[src/rtl/decode_stage_sequencer.sv]
// decode_stage_sequencer
// Top-level scheduler for the image decompressor. Runs the SRAM-sharing stages
// UART loader -> M3 (lossless decode) -> M2 (IDCT) -> M1 (YUV->RGB) in fixed
// order. Each enabled stage gets a one-cycle start pulse. Ownership of the single
// SRAM port then passes to that stage until its done pulse. An idle gap is
// inserted between stages so that no write enable can carry over a handover.
//
// Parameters:
//   STAGE_MASK     - bit0 UART, bit1 M3, bit2 M2, bit3 M1; a 0 bit skips the stage
//   GAP_CYCLES     - idle cycles between stages (1..15)
//   TIMEOUT_CYCLES - per-stage watchdog limit (only with SEQ_WATCHDOG_EN)
// Ports:
//   Clock, Reset (synchronous, active-high), Start (one-cycle request)
//   Busy, Done (one-cycle pulse), Error (sticky watchdog error), Stage (state code)
//   <s>_start / <s>_done              - per-stage handshake, s in {uart, m3, m2, m1}
//   <s>_sram_address/_write_data/_we_n - per-stage SRAM request
//   SRAM_address/_write_data/_we_n     - muxed SRAM port
// Optional feature macro: SEQ_WATCHDOG_EN (adds the watchdog and the ERROR state).

module decode_stage_sequencer #(
  parameter logic [3:0]  STAGE_MASK     = 4'b1111,
  parameter int unsigned GAP_CYCLES     = 2,
  parameter logic [23:0] TIMEOUT_CYCLES = 24'd4_000_000
) (
  input  logic        Clock,
  input  logic        Reset,
  input  logic        Start,
  output logic        Busy,
  output logic        Done,
  output logic        Error,
  output logic [2:0]  Stage,
  output logic        uart_start,
  output logic        m3_start,
  output logic        m2_start,
  output logic        m1_start,
  input  logic        uart_done,
  input  logic        m3_done,
  input  logic        m2_done,
  input  logic        m1_done,
  input  logic [17:0] uart_sram_address,
  input  logic [15:0] uart_sram_write_data,
  input  logic        uart_sram_we_n,
  input  logic [17:0] m3_sram_address,
  input  logic [15:0] m3_sram_write_data,
  input  logic        m3_sram_we_n,
  input  logic [17:0] m2_sram_address,
  input  logic [15:0] m2_sram_write_data,
  input  logic        m2_sram_we_n,
  input  logic [17:0] m1_sram_address,
  input  logic [15:0] m1_sram_write_data,
  input  logic        m1_sram_we_n,
  output logic [17:0] SRAM_address,
  output logic [15:0] SRAM_write_data,
  output logic        SRAM_we_n
);

  // Encoding equals the externally visible Stage code.
  typedef enum logic [2:0] {
    StIdle  = 3'd0,
    StUart  = 3'd1,
    StM3    = 3'd2,
    StM2    = 3'd3,
    StM1    = 3'd4,
    StGap   = 3'd5,
    StDone  = 3'd6,
    StError = 3'd7
  } state_e;

  // Owner codes share the stage state codes so a stage state converts directly.
  localparam logic [2:0] OwnNone = 3'd0;
  localparam logic [2:0] OwnUart = 3'd1;
  localparam logic [2:0] OwnM3   = 3'd2;
  localparam logic [2:0] OwnM2   = 3'd3;
  localparam logic [2:0] OwnM1   = 3'd4;

  state_e     state;
  state_e     gap_next;     // stage (or StDone) to enter when the gap expires
  state_e     first_stage;
  state_e     after_cur;
  logic [2:0] owner;
  logic       entry;        // high only in the first cycle of a stage
  logic [3:0] gap_cnt;
  logic       owner_done;

`ifdef SEQ_WATCHDOG_EN
  logic [23:0] wd_cnt;
`else
  logic [23:0] unused_timeout;
  assign unused_timeout = TIMEOUT_CYCLES;
`endif

  // First enabled stage whose code is above cur; StDone when none remain.
  function automatic state_e next_stage(input logic [2:0] cur);
    state_e nxt;
    logic   found;
    nxt   = StDone;
    found = 1'b0;
    for (int i = 0; i < 4; i++) begin
      if (!found && STAGE_MASK[i[1:0]] && (3'(i + 1) > cur)) begin
        nxt   = state_e'(3'(i + 1));
        found = 1'b1;
      end
    end
    return nxt;
  endfunction

  always_comb begin
    first_stage = next_stage(3'd0);
    after_cur   = next_stage(state);
  end

  // Only the owning stage's done is observed.
  always_comb begin
    owner_done = 1'b0;
    case (owner)
      OwnUart: owner_done = uart_done;
      OwnM3:   owner_done = m3_done;
      OwnM2:   owner_done = m2_done;
      OwnM1:   owner_done = m1_done;
      default: owner_done = 1'b0;
    endcase
  end

  always_ff @(posedge Clock) begin
    if (Reset) begin
      state    <= StIdle;
      gap_next <= StDone;
      owner    <= OwnNone;
      entry    <= 1'b0;
      gap_cnt  <= 4'd0;
`ifdef SEQ_WATCHDOG_EN
      wd_cnt   <= 24'd0;
`endif
    end else begin
      entry <= 1'b0;
      case (state)
        StIdle: begin
          if (Start) begin
            if (first_stage == StDone) begin
              state <= StDone;
            end else begin
              state <= first_stage;
              owner <= first_stage;
              entry <= 1'b1;
`ifdef SEQ_WATCHDOG_EN
              wd_cnt <= 24'd0;
`endif
            end
          end
        end
        StUart, StM3, StM2, StM1: begin
          // A done coinciding with the start pulse belongs to a previous run.
          if (!entry && owner_done) begin
            state    <= StGap;
            owner    <= OwnNone;
            gap_cnt  <= 4'(GAP_CYCLES - 1);
            gap_next <= after_cur;
          end
`ifdef SEQ_WATCHDOG_EN
          else if (wd_cnt == TIMEOUT_CYCLES - 24'd1) begin
            state <= StError;
            owner <= OwnNone;
          end else begin
            wd_cnt <= wd_cnt + 24'd1;
          end
`endif
        end
        StGap: begin
          if (gap_cnt == 4'd0) begin
            if (gap_next == StDone) begin
              state <= StDone;
            end else begin
              state <= gap_next;
              owner <= gap_next;
              entry <= 1'b1;
`ifdef SEQ_WATCHDOG_EN
              wd_cnt <= 24'd0;
`endif
            end
          end else begin
            gap_cnt <= gap_cnt - 4'd1;
          end
        end
        StDone:  state <= StIdle;
        StError: state <= StError;  // left only through Reset
        default: state <= StIdle;
      endcase
    end
  end

  assign Stage      = state;
  assign Busy       = (state != StIdle) && (state != StError);
  assign Done       = (state == StDone);
  assign uart_start = entry && (state == StUart);
  assign m3_start   = entry && (state == StM3);
  assign m2_start   = entry && (state == StM2);
  assign m1_start   = entry && (state == StM1);

`ifdef SEQ_WATCHDOG_EN
  assign Error = (state == StError);
`else
  assign Error = 1'b0;
`endif

  // Selected by the registered owner so the owning stage sees no added latency.
  always_comb begin
    SRAM_address    = 18'd0;
    SRAM_write_data = 16'd0;
    SRAM_we_n       = 1'b1;
    case (owner)
      OwnUart: begin
        SRAM_address    = uart_sram_address;
        SRAM_write_data = uart_sram_write_data;
        SRAM_we_n       = uart_sram_we_n;
      end
      OwnM3: begin
        SRAM_address    = m3_sram_address;
        SRAM_write_data = m3_sram_write_data;
        SRAM_we_n       = m3_sram_we_n;
      end
      OwnM2: begin
        SRAM_address    = m2_sram_address;
        SRAM_write_data = m2_sram_write_data;
        SRAM_we_n       = m2_sram_we_n;
      end
      OwnM1: begin
        SRAM_address    = m1_sram_address;
        SRAM_write_data = m1_sram_write_data;
        SRAM_we_n       = m1_sram_we_n;
      end
      default: begin
        SRAM_address    = 18'd0;
        SRAM_write_data = 16'd0;
        SRAM_we_n       = 1'b1;
      end
    endcase
  end

endmodule

[config.mk]
export PLATFORM = ihp-sg13g2
export DESIGN_NAME = decode_stage_sequencer
export DESIGN_NICKNAME = d
export VERILOG_FILES = /design/src/rtl/decode_stage_sequencer.sv
export SDC_FILE = /design/constraint.sdc
export NUM_CORES = 1
export LEC_CHECK = 0
export BUFFER_PORTS_ARGS = -buffer_cell sg13g2_buf_2
export CAP_MARGIN = 0
export CORE_MARGIN = 20
export CORE_UTILIZATION = 35
export CTS_CLUSTER_SIZE = 6
export DETAILED_ROUTE_END_ITERATION = 8
export GPL_ROUTABILITY_DRIVEN = 1
export PLACE_DENSITY = 0.75
export SLEW_MARGIN = 20
export SYNTH_ARGS = -nofsm -noshare
export SYNTH_HDL_FRONTEND = slang
export SYNTH_SLANG_ARGS = --single-unit
export TNS_END_PERCENT = 20
[constraint.sdc]
create_clock -name Clock -period 1.7 [get_ports Clock]
set_input_delay 0.085 -clock Clock [delete_from_list [all_inputs] [get_ports Clock]]
set_output_delay 0.085 -clock Clock [all_outputs]
set_load 0.05 [all_outputs]
After elaboration in Yosys (flattened, before gate mapping)
Cells that the tools add are included.
{"block": "word_totals", "regBits": 14, "latch_bits": 0, "mem_bits_rw": 0, "mem_bits_ro": 0, "inputBits": 147, "output_inout_bits": 45, "wordCells": 78, "memories": 0}
{"block": "op_classes", "addsub": 1, "mul": 0, "div": 0, "order_cmp": 4, "n_eq_ne": 18, "shift": 0, "n_mux": 27, "n_bitwise": 0, "reduce_logical": 23}
{"op": "one-hot mux 18 bit (4 select lines)", "n": 1}
{"op": "one-hot mux 16 bit (4 select lines)", "n": 1}
{"op": "two-way mux 3 bit", "n": 11}
{"op": "equality test 3 bit (second input constant)", "n": 6}
{"op": "one-hot mux 3 bit (5 select lines)", "n": 1}
{"op": "equality test 3 x 2 -> 1 bit (second input constant)", "n": 4}
{"op": "!= test 2 bit (second input constant)", "n": 5}
{"op": "logical AND 1 bit", "n": 9}
{"op": "one-hot mux 3 bit (3 select lines)", "n": 1}
{"op": "two-way mux 4 bit", "n": 2}
{"op": "one-hot mux 1 bit (4 select lines)", "n": 2}
{"op": "one-hot mux 4 bit (2 select lines)", "n": 1}
{"op": "equality test 3 x 1 -> 1 bit (second input constant)", "n": 2}
{"op": "greater-than comparator 2 x 3 -> 1 bit (first input constant)", "n": 2}
{"op": "two-way mux 1 bit", "n": 6}
{"op": "AND reduction 3 bit", "n": 2}
{"op": "nonzero test 3 bit", "n": 2}
{"op": "AND reduction 5 bit", "n": 1}
{"op": "zero test 1 bit", "n": 4}
{"op": "zero test 4 bit", "n": 1}
{"op": "OR reduction 4 bit", "n": 1}
{"op": "subtractor 4 x 1 -> 4 bit (second input constant)", "n": 1}
{"op": "greater-than comparator 1 x 3 -> 1 bit (first input constant)", "n": 1}
{"op": "greater-than comparator 3 bit (first input constant)", "n": 1}
{"op": "other kinds (5)", "n": 5}

Depth between registers and ports, before layout
Gate-level depths: netlist of run 1.
{"block": "logic_depth", "word_depth": 11, "depth_mapped": 8}

Least setup slack after synthesis of run 1
No wires, ideal clock.
{"block": "synth_path", "path_type": "register to register", "startpoint": "register state[1] (netlist: Stage[1])", "endpoint": "register owner[0]", "setup_ns": 0.124, "arrival_ns": 1.178, "t_required_ns": 1.576, "setup_slack_ns": 0.398, "stages_incl_launch_ff": 9, "n_path_buf": 2, "synth_period_minus_slack_ns": 1.302, "cell_sequence": "dfrbpq_1 -> buf_2 -> or2_1 -> buf_1 -> nand2_1 -> o21ai_1 -> o21ai_1 -> or3_1 -> a21oi_2"}
{"block": "synth_between", "elab_chain_len": 4, "word_cells_on_any_way": 14, "classes_between": "eq/ne (9); mux (1); reduce/logical (4)"}
{"element": "start: declaration", "line": "76", "source": "state_e state;"}
{"element": "start signal: assignment", "line": "126", "source": "state <= StIdle;"}
{"element": "start signal: assignment", "line": "140", "source": "state <= StDone;"}
{"element": "start signal: assignment", "line": "142", "source": "state <= first_stage;"}
{"element": "equality test 3 x 1 -> 1 bit, or another cell as far along", "line": "136", "source": "case (state)"}
{"element": "OR reduction 4 bit", "line": "136"}
{"element": "!= test 2 bit (no source line) or nonzero test 3 bit (tied branches)"}
{"element": "AND reduction 5 bit (no source line)"}
{"element": "end signal: assignment", "line": "128", "source": "owner <= OwnNone;"}
{"element": "end signal: assignment", "line": "143", "source": "owner <= first_stage;"}
{"element": "end signal: assignment", "line": "155", "source": "owner <= OwnNone;"}
{"element": "end: declaration", "line": "80", "source": "logic [2:0] owner;"}
Parallel ways exist; a longest one is shown, timed or not.
A chain may end at the register's enable or synchronous reset.

Worst setup path in the final report of run 1
{"block": "layout_path", "startpoint": "register owner[0]", "endpoint": "output SRAM_write_data[10]"}
{"block": "layout_between", "elab_chain_len": 2, "word_cells_on_any_way": 5, "classes_between": "eq/ne (4); mux (1)"}
{"element": "equality test 3 bit, or another cell as far along", "line": "210", "source": "case (owner)"}
{"element": "one-hot mux 16 bit (4 select lines) (*)", "line": "210"}
{"element": "end: declaration", "line": "53", "source": "output logic [15:0] SRAM_write_data,"}
Mark *: on every way between the ends. The rest lies on a longest branch, timed or not.

==> results.json, run 1 <==
{
  "status": "finished, final reports clean",
  "fin_crit_ns": 1.52,
  "cts_hold_buf": 0,
  "synthDistinctLibCells": 27,
  "netlist_top_cells_area": "a22oi_1 (28%), dfrbpq_1 (24%), nand2_1 (12%)",
  "final_cells": 463,
  "cts_resized": 0,
  "dr.pass1.iters": 4,
  "final_area_um2": 4780,
  "worstSetupEndpointType": "primary output",
  "grt_pass1_vias": 2543,
  "nets": 612,
  "antenna_found_initial": 0,
  "rows": 23,
  "hold_viol": 0,
  "syn_inst": 251,
  "io_buffers": 190,
  "taps": 0,
  "cts_sinks": 14,
  "clk_latency_ns": 0.17,
  "dp.cells": 460,
  "drv_fanout": 0,
  "cp.required_ns": 1.62,
  "path_max_fanout": 8,
  "drc_errors": 0,
  "dieWidth_um": 131,
  "rsz0062_at_grt": "false",
  "grt_max_degree": 9,
  "drtAntennaViolNets": 0,
  "grtUsageTotal": 0.105,
  "viasPerCell": 5.92,
  "vias": 2740,
  "first_iter_violations": 185,
  "post_dp_cell_area_um2": 4740,
  "p_leak_nw": 215,
  "synthDominantCellAreaShare": 0.276,
  "fin_worst_skew_ns": 0.000278,
  "initial_core_util": 0.367,
  "holdWs_ns": 0.0580,
  "synth.yosys.seq_area_share": 0.239,
  "path_clk_slew_ns": 0.05,
  "routed_wl_um": 13700,
  "synth.avg_cell_area_um2": 11.5,
  "grt_pass1_wl_um": 19800,
  "grt.overflow.total": 0,
  "setup_viol": 0,
  "power_mw": 2.19,
  "nFillCells": 480,
  "die_area_um2": 17100,
  "diodes": 0,
  "fmax_mhz": 656,
  "cts_setup_buffers": 0,
  "numCtsBuffers": 3,
  "synth_warnings": 1,
  "drv_cap": 0,
  "synth-seq-cells": 14,
  "ios": 192,
  "worst_slack_ns": 0.176,
  "final_core_util": 0.610,
  "yosysTopAreaCell": "a22oi_1",
  "drive_gt1_frac": 0.428,
  "cp_data_arrival_time_ns": 1.44,
  "gp_congestion": 0.746,
  "cts_buffer_depth": 2,
  "syn-cell-area_um2": 2880,
  "cts_htree_levels": 1,
  "cp-start-kind": "register",
  "slew_headroom": 0.871,
  "powerDensity_nw_per_um2": 458,
  "die_h_um": 131,
  "dp_hpwl_um": 12300,
  "crit_type": "reg2out",
  "maxSlewViolCount": 0,
  "dp_slack_ns": 0.381,
  "irDropWorstVdd_v": 0.00413,
  "area_growth_pct": 66.3,
  "fin_crit_sh": 0.896,
  "cts_tree": "done",
  "worst_pin_slew_ns": 0.324,
  "clock-root-buffer": "buf_4",
  "core_um2": 7850,
  "hold_path_class": "in2reg",
  "wl_per_cell_um": 29.6,
  "tns_ns": 0
}
[per-layer routing]
metal | vias to the layer above | routed length [µm] | global-route usage
Metal1 | 1353 | - | -
Metal5 | - | 1 | 0
Metal3 | 105 | 7270 | 0.186
Metal2 | 1280 | 5810 | 0.238
Metal4 | 2 | 621 | 0
[path summary, 6_finish.rpt]
kind | startpoint | endpoint | slack, ns | cells after the start
worst max-delay path | owner[0]$_SDFFE_PP0P_ | SRAM_write_data[10] | 0.18 | 7
worst min register to register | gap_cnt[3]$_SDFFE_PP0P_ | gap_cnt[3]$_SDFFE_PP0P_ | 0.32 | 2
worst max register to register | owner[1]$_SDFFE_PP0P_ | owner[0]$_SDFFE_PP0P_ | 0.30 | 6
worst min-delay path | Reset | owner[0]$_SDFFE_PP0P_ | 0.06 | 2
[placed cells by master (no fill, tap or decap)]
master,Yosys,layout
dfrbpq_1,14,14
or2_1,5,5
buf_4,0,3
nor3_1,6,6
a22oi_1,73,73
nor2b_1,8,8
tiehi,1,14
or3_1,1,1
mux2_1,1,1
and2_1,2,2
buf_1,19,24
and3_1,1,1
nand2_1,47,47
inv_1,6,6
nand2b_1,7,7
nor4_2,1,1
nand3_1,1,1
nor4_1,2,2
a221oi_1,3,3
tielo,1,1
nand3b_1,2,2
nor2_1,16,16
buf_2,1,192
nand2b_2,1,1
o21ai_1,10,10
a21oi_1,17,17
a21o_1,4,4
a21oi_2,1,1
[where the power goes]
part / switching [mW] / internal [mW] / total (mW)
combinational: 1.01 / 0.490 / 1.50
clock: 0.0669 / 0.0652 / 0.132
sequential: 0.0406 / 0.514 / 0.555
total: 1.12 / 1.07 / 2.19
[layout make-up]
type	instances	area, µm²	area share
inverter	6	32.7	0.00683
tie	15	109	0.0228
clock buffer	3	43.5	0.00910
multi-input combinational	209	2000	0.417
sequential	14	686	0.143
timing repair buffer	216	1920	0.401
[Yosys cell counts]
library cell,instances
a22oi_1,73
nand2_1,47
buf_1,19
a21oi_1,17
nor2_1,16
dfrbpq_1,14
o21ai_1,10
nor2b_1,8
nand2b_1,7
inv_1,6
nor3_1,6
or2_1,5
a21o_1,4
a221oi_1,3
and2_1,2
nand3b_1,2
nor4_1,2
a21oi_2,1
and3_1,1
buf_2,1
mux2_1,1
nand2b_2,1
nand3_1,1
nor4_2,1
or3_1,1
tiehi,1
tielo,1
[critical path: stages, from the launching register on]
cell,delay (ns)
dfrbpq_1,0.22
nor2b_1,0.17
nor2b_1,0.20
buf_2,0.16
buf_1,0.18
a22oi_1,0.11
nand2_1,0.06
buf_2,0.16
[state kept, by name, summed over array words and instances (netlist names)]
| register | cells |
|---|---|
| Stage | 3 |
| entry | 1 |
| owner | 3 |
| gap_next | 3 |
| gap_cnt | 4 |
[logic make-up (layout without fill, tap and decap cells)]
| logic type | after synthesis | count (layout) | share of synthesized area |
|---|---|---|---|
| flip-flops | 14 | 14 | 0.239 |
| AND/OR/NAND/NOR | 100 | 100 | 0.289 |
| multiplexers | 1 | 1 | 0.00632 |
| other | 2 | 15 | 0.00505 |
| AO/OA/AOI/OAI | 108 | 108 | 0.399 |
| buffers and inverters | 26 | 225 | 0.0625 |
No activity file was read; power rests on OpenSTA's default activity.
==> run 2: changes to the inputs <==
--- a/config.mk
+++ b/config.mk
@@ -7,7 +7,6 @@
 export LEC_CHECK = 0
 export BUFFER_PORTS_ARGS = -buffer_cell sg13g2_buf_2
 export CAP_MARGIN = 0
-export CORE_MARGIN = 20
 export CORE_UTILIZATION = 35
 export CTS_CLUSTER_SIZE = 6
 export DETAILED_ROUTE_END_ITERATION = 8
==> run 2 against run 1 <==
  * Core utilization increased by 0.093 points
  * Cell count grew 0.22%
  * Power shrank 0.11%
  * Global-route usage grew 0.53 points
  * Via count is 2.2% lower
  * Cell area increased by 0.15%
  * Die area shrank 7.5%
  * Sequential cell count unchanged
  * Clock skew grew 0.0026 ns
  * Highest routed layer is now Metal4
  * Critical path type unchanged
  * Largest cell class unchanged
  * Worst hold slack better by 0.0048 ns
==> results.json, run 2 (synthesis gave the netlist of run 1 again) <==
{
  "status": "finished, final reports clean",
  "cts_htree_levels": 1,
  "path_cells": "nor2b_1 > nor2b_1 > buf_1 > buf_2 > a22oi_1 > nand2_1 > buf_2",
  "final_cell_mix": "buf_2 (192), a22oi_1 (73), nand2_1 (47), buf_1 (25), a21oi_1 (17)",
  "fin_crit_sh": 0.866,
  "cts_setup_buffers": 0,
  "worst_slack_ns": 0.228,
  "comb_power_share": 0.683,
  "diodes": 0,
  "fin_crit_ns": 1.47,
  "cts_tree": "done",
  "path_max_fanout": 8,
  "wl_metal4_um": 761,
  "vias": 2681,
  "grtUsageTotal": 0.110,
  "grt_max_degree": 9,
  "final_core_util": 0.611,
  "cp.required_ns": 1.62,
  "taps": 0,
  "cp-start-kind": "register",
  "pwr-share-clk": 0.059,
  "first_iter_violations": 192,
  "drv_fanout": 0,
  "dp_slack_ns": 0.358,
  "cts_hold_buf": 0,
  "grt_pass1_wl_um": 19100,
  "wl_per_cell_um": 29.0,
  "irDropWorstVdd_v": 0.00653,
  "slowest_delay_ns": 0.23,
  "io_buffers": 190,
  "rows": 23,
  "initial_core_util": 0.367,
  "fmax_mhz": 679,
  "drive_gt1_frac": 0.427,
  "worstSetupEndpointType": "primary output",
  "timing.rr.start": "owner[1]$_SDFFE_PP0P_",
  "tns_ns": 0,
  "slowest_stage": "nor2b_1",
  "slew_headroom": 0.873,
  "dieWidth_um": 126,
  "hold_viol": 0,
  "largest_reg_flops": 4,
  "holdCritStartpoint": "Reset",
  "gp_congestion": 0.631,
  "swShare": 0.512,
  "regMostFlops": "gap_cnt",
  "holdWs_ns": 0.0628,
  "setup.worst_path.start": "owner[0]$_SDFFE_PP0P_",
  "ios": 192,
  "nets": 613,
  "die_h_um": 126,
  "cp_data_arrival_time_ns": 1.39,
  "rsz0062_at_grt": "false",
  "cts_resized": 0,
  "routed_wl_um": 13500,
  "grt.overflow.total": 0,
  "drtAntennaViolNets": 0,
  "path_clk_slew_ns": 0.05,
  "setup_viol": 0,
  "die_area_um2": 15800,
  "clk_latency_ns": 0.17,
  "nFillCells": 473,
  "dp_hpwl_um": 12100,
  "crit_type": "reg2out",
  "intPower_mw": 1.07,
  "p_leak_nw": 217,
  "cts_sinks": 14,
  "hold_path_class": "in2reg",
  "final_common_cell": "buf_2",
  "core_um2": 7850,
  "cts_buffer_depth": 2,
  "fin_worst_skew_ns": 0.00290,
  "grt_pass1_vias": 2569,
  "final_area_um2": 4790,
  "clock-root-buffer": "buf_4",
  "powerDensity_nw_per_um2": 457,
  "p_sw_mw": 1.12,
  "post_dp_cell_area_um2": 4750,
  "worst_pin_slew_ns": 0.318,
  "drv_cap": 0,
  "p_seq_frac": 0.258,
  "dr.pass1.iters": 4,
  "drc_errors": 0,
  "maxSlewViolCount": 0,
  "antenna_found_initial": 0,
  "route.layer.metal2.wl_um": 5730,
  "area_growth_pct": 66.6,
  "wl_metal3_um": 6980,
  "numCtsBuffers": 3,
  "viasPerCell": 5.78
}
## run 2: changes by cell type in the layout (fill, tap and decap cells not counted)
cell / before / now
buf_1: 24 / 25
## run 2: path summary, 6_finish.rpt
path	to	slack [ns]	depth (start not counted)
hold reg to reg	gap_cnt[3]$_SDFFE_PP0P_	0.31	2
setup reg to reg	owner[0]$_SDFFE_PP0P_	0.36	6
hold / removal	owner[0]$_SDFFE_PP0P_	0.06	2
setup / recovery	SRAM_write_data[14]	0.23	7
## run 2: stage by stage
| stage | cells | total power, mW |
|---|---|---|
| final | 464 | 2.19 |
| after global routing | 464 | 2.31 |
| after CTS | 464 | 2.19 |
| after detailed placement | 461 | 2.06 |
| after global placement | 461 | 2.04 |
| after floorplan | 264 | 1.56 |
## run 2: critical path: cells and delay by family, from the launching register on
kind                   cells  cell delay, ns
AND/OR/NAND/NOR            3            0.43
buffers and inverters      3            0.47
flip-flops                 1            0.22
AO/OA/AOI/OAI              1            0.09
## run 2: layout make-up
cell class	instances	area, µm²	area share
clock buffers	3	43.5	0.00909
inverters	6	32.7	0.00682
multi-input cells	209	2000	0.417
flip-flops and latches	14	686	0.143
tie cells	15	109	0.0227
repair buffers	217	1920	0.402
## run 2: power groups by stage
stage	combinational (mW)	clock (mW)	sequential (mW)
6_report	1.50	0.130	0.564
3_3_place_gp	1.47	0	0.568
4_1_cts	1.49	0.133	0.564
5_1_grt	1.59	0.143	0.572
3_5_place_dp	1.49	0	0.570
2_1_floorplan	0.968	0	0.592
## run 2: per-layer routing
metal	track usage	part of all wire	up-vias
Metal5	0	0	-
Metal4	0.00453	0.056	0
Metal3	0.192	0.52	105
Metal2	0.250	0.43	1212
Metal1	-	-	1364
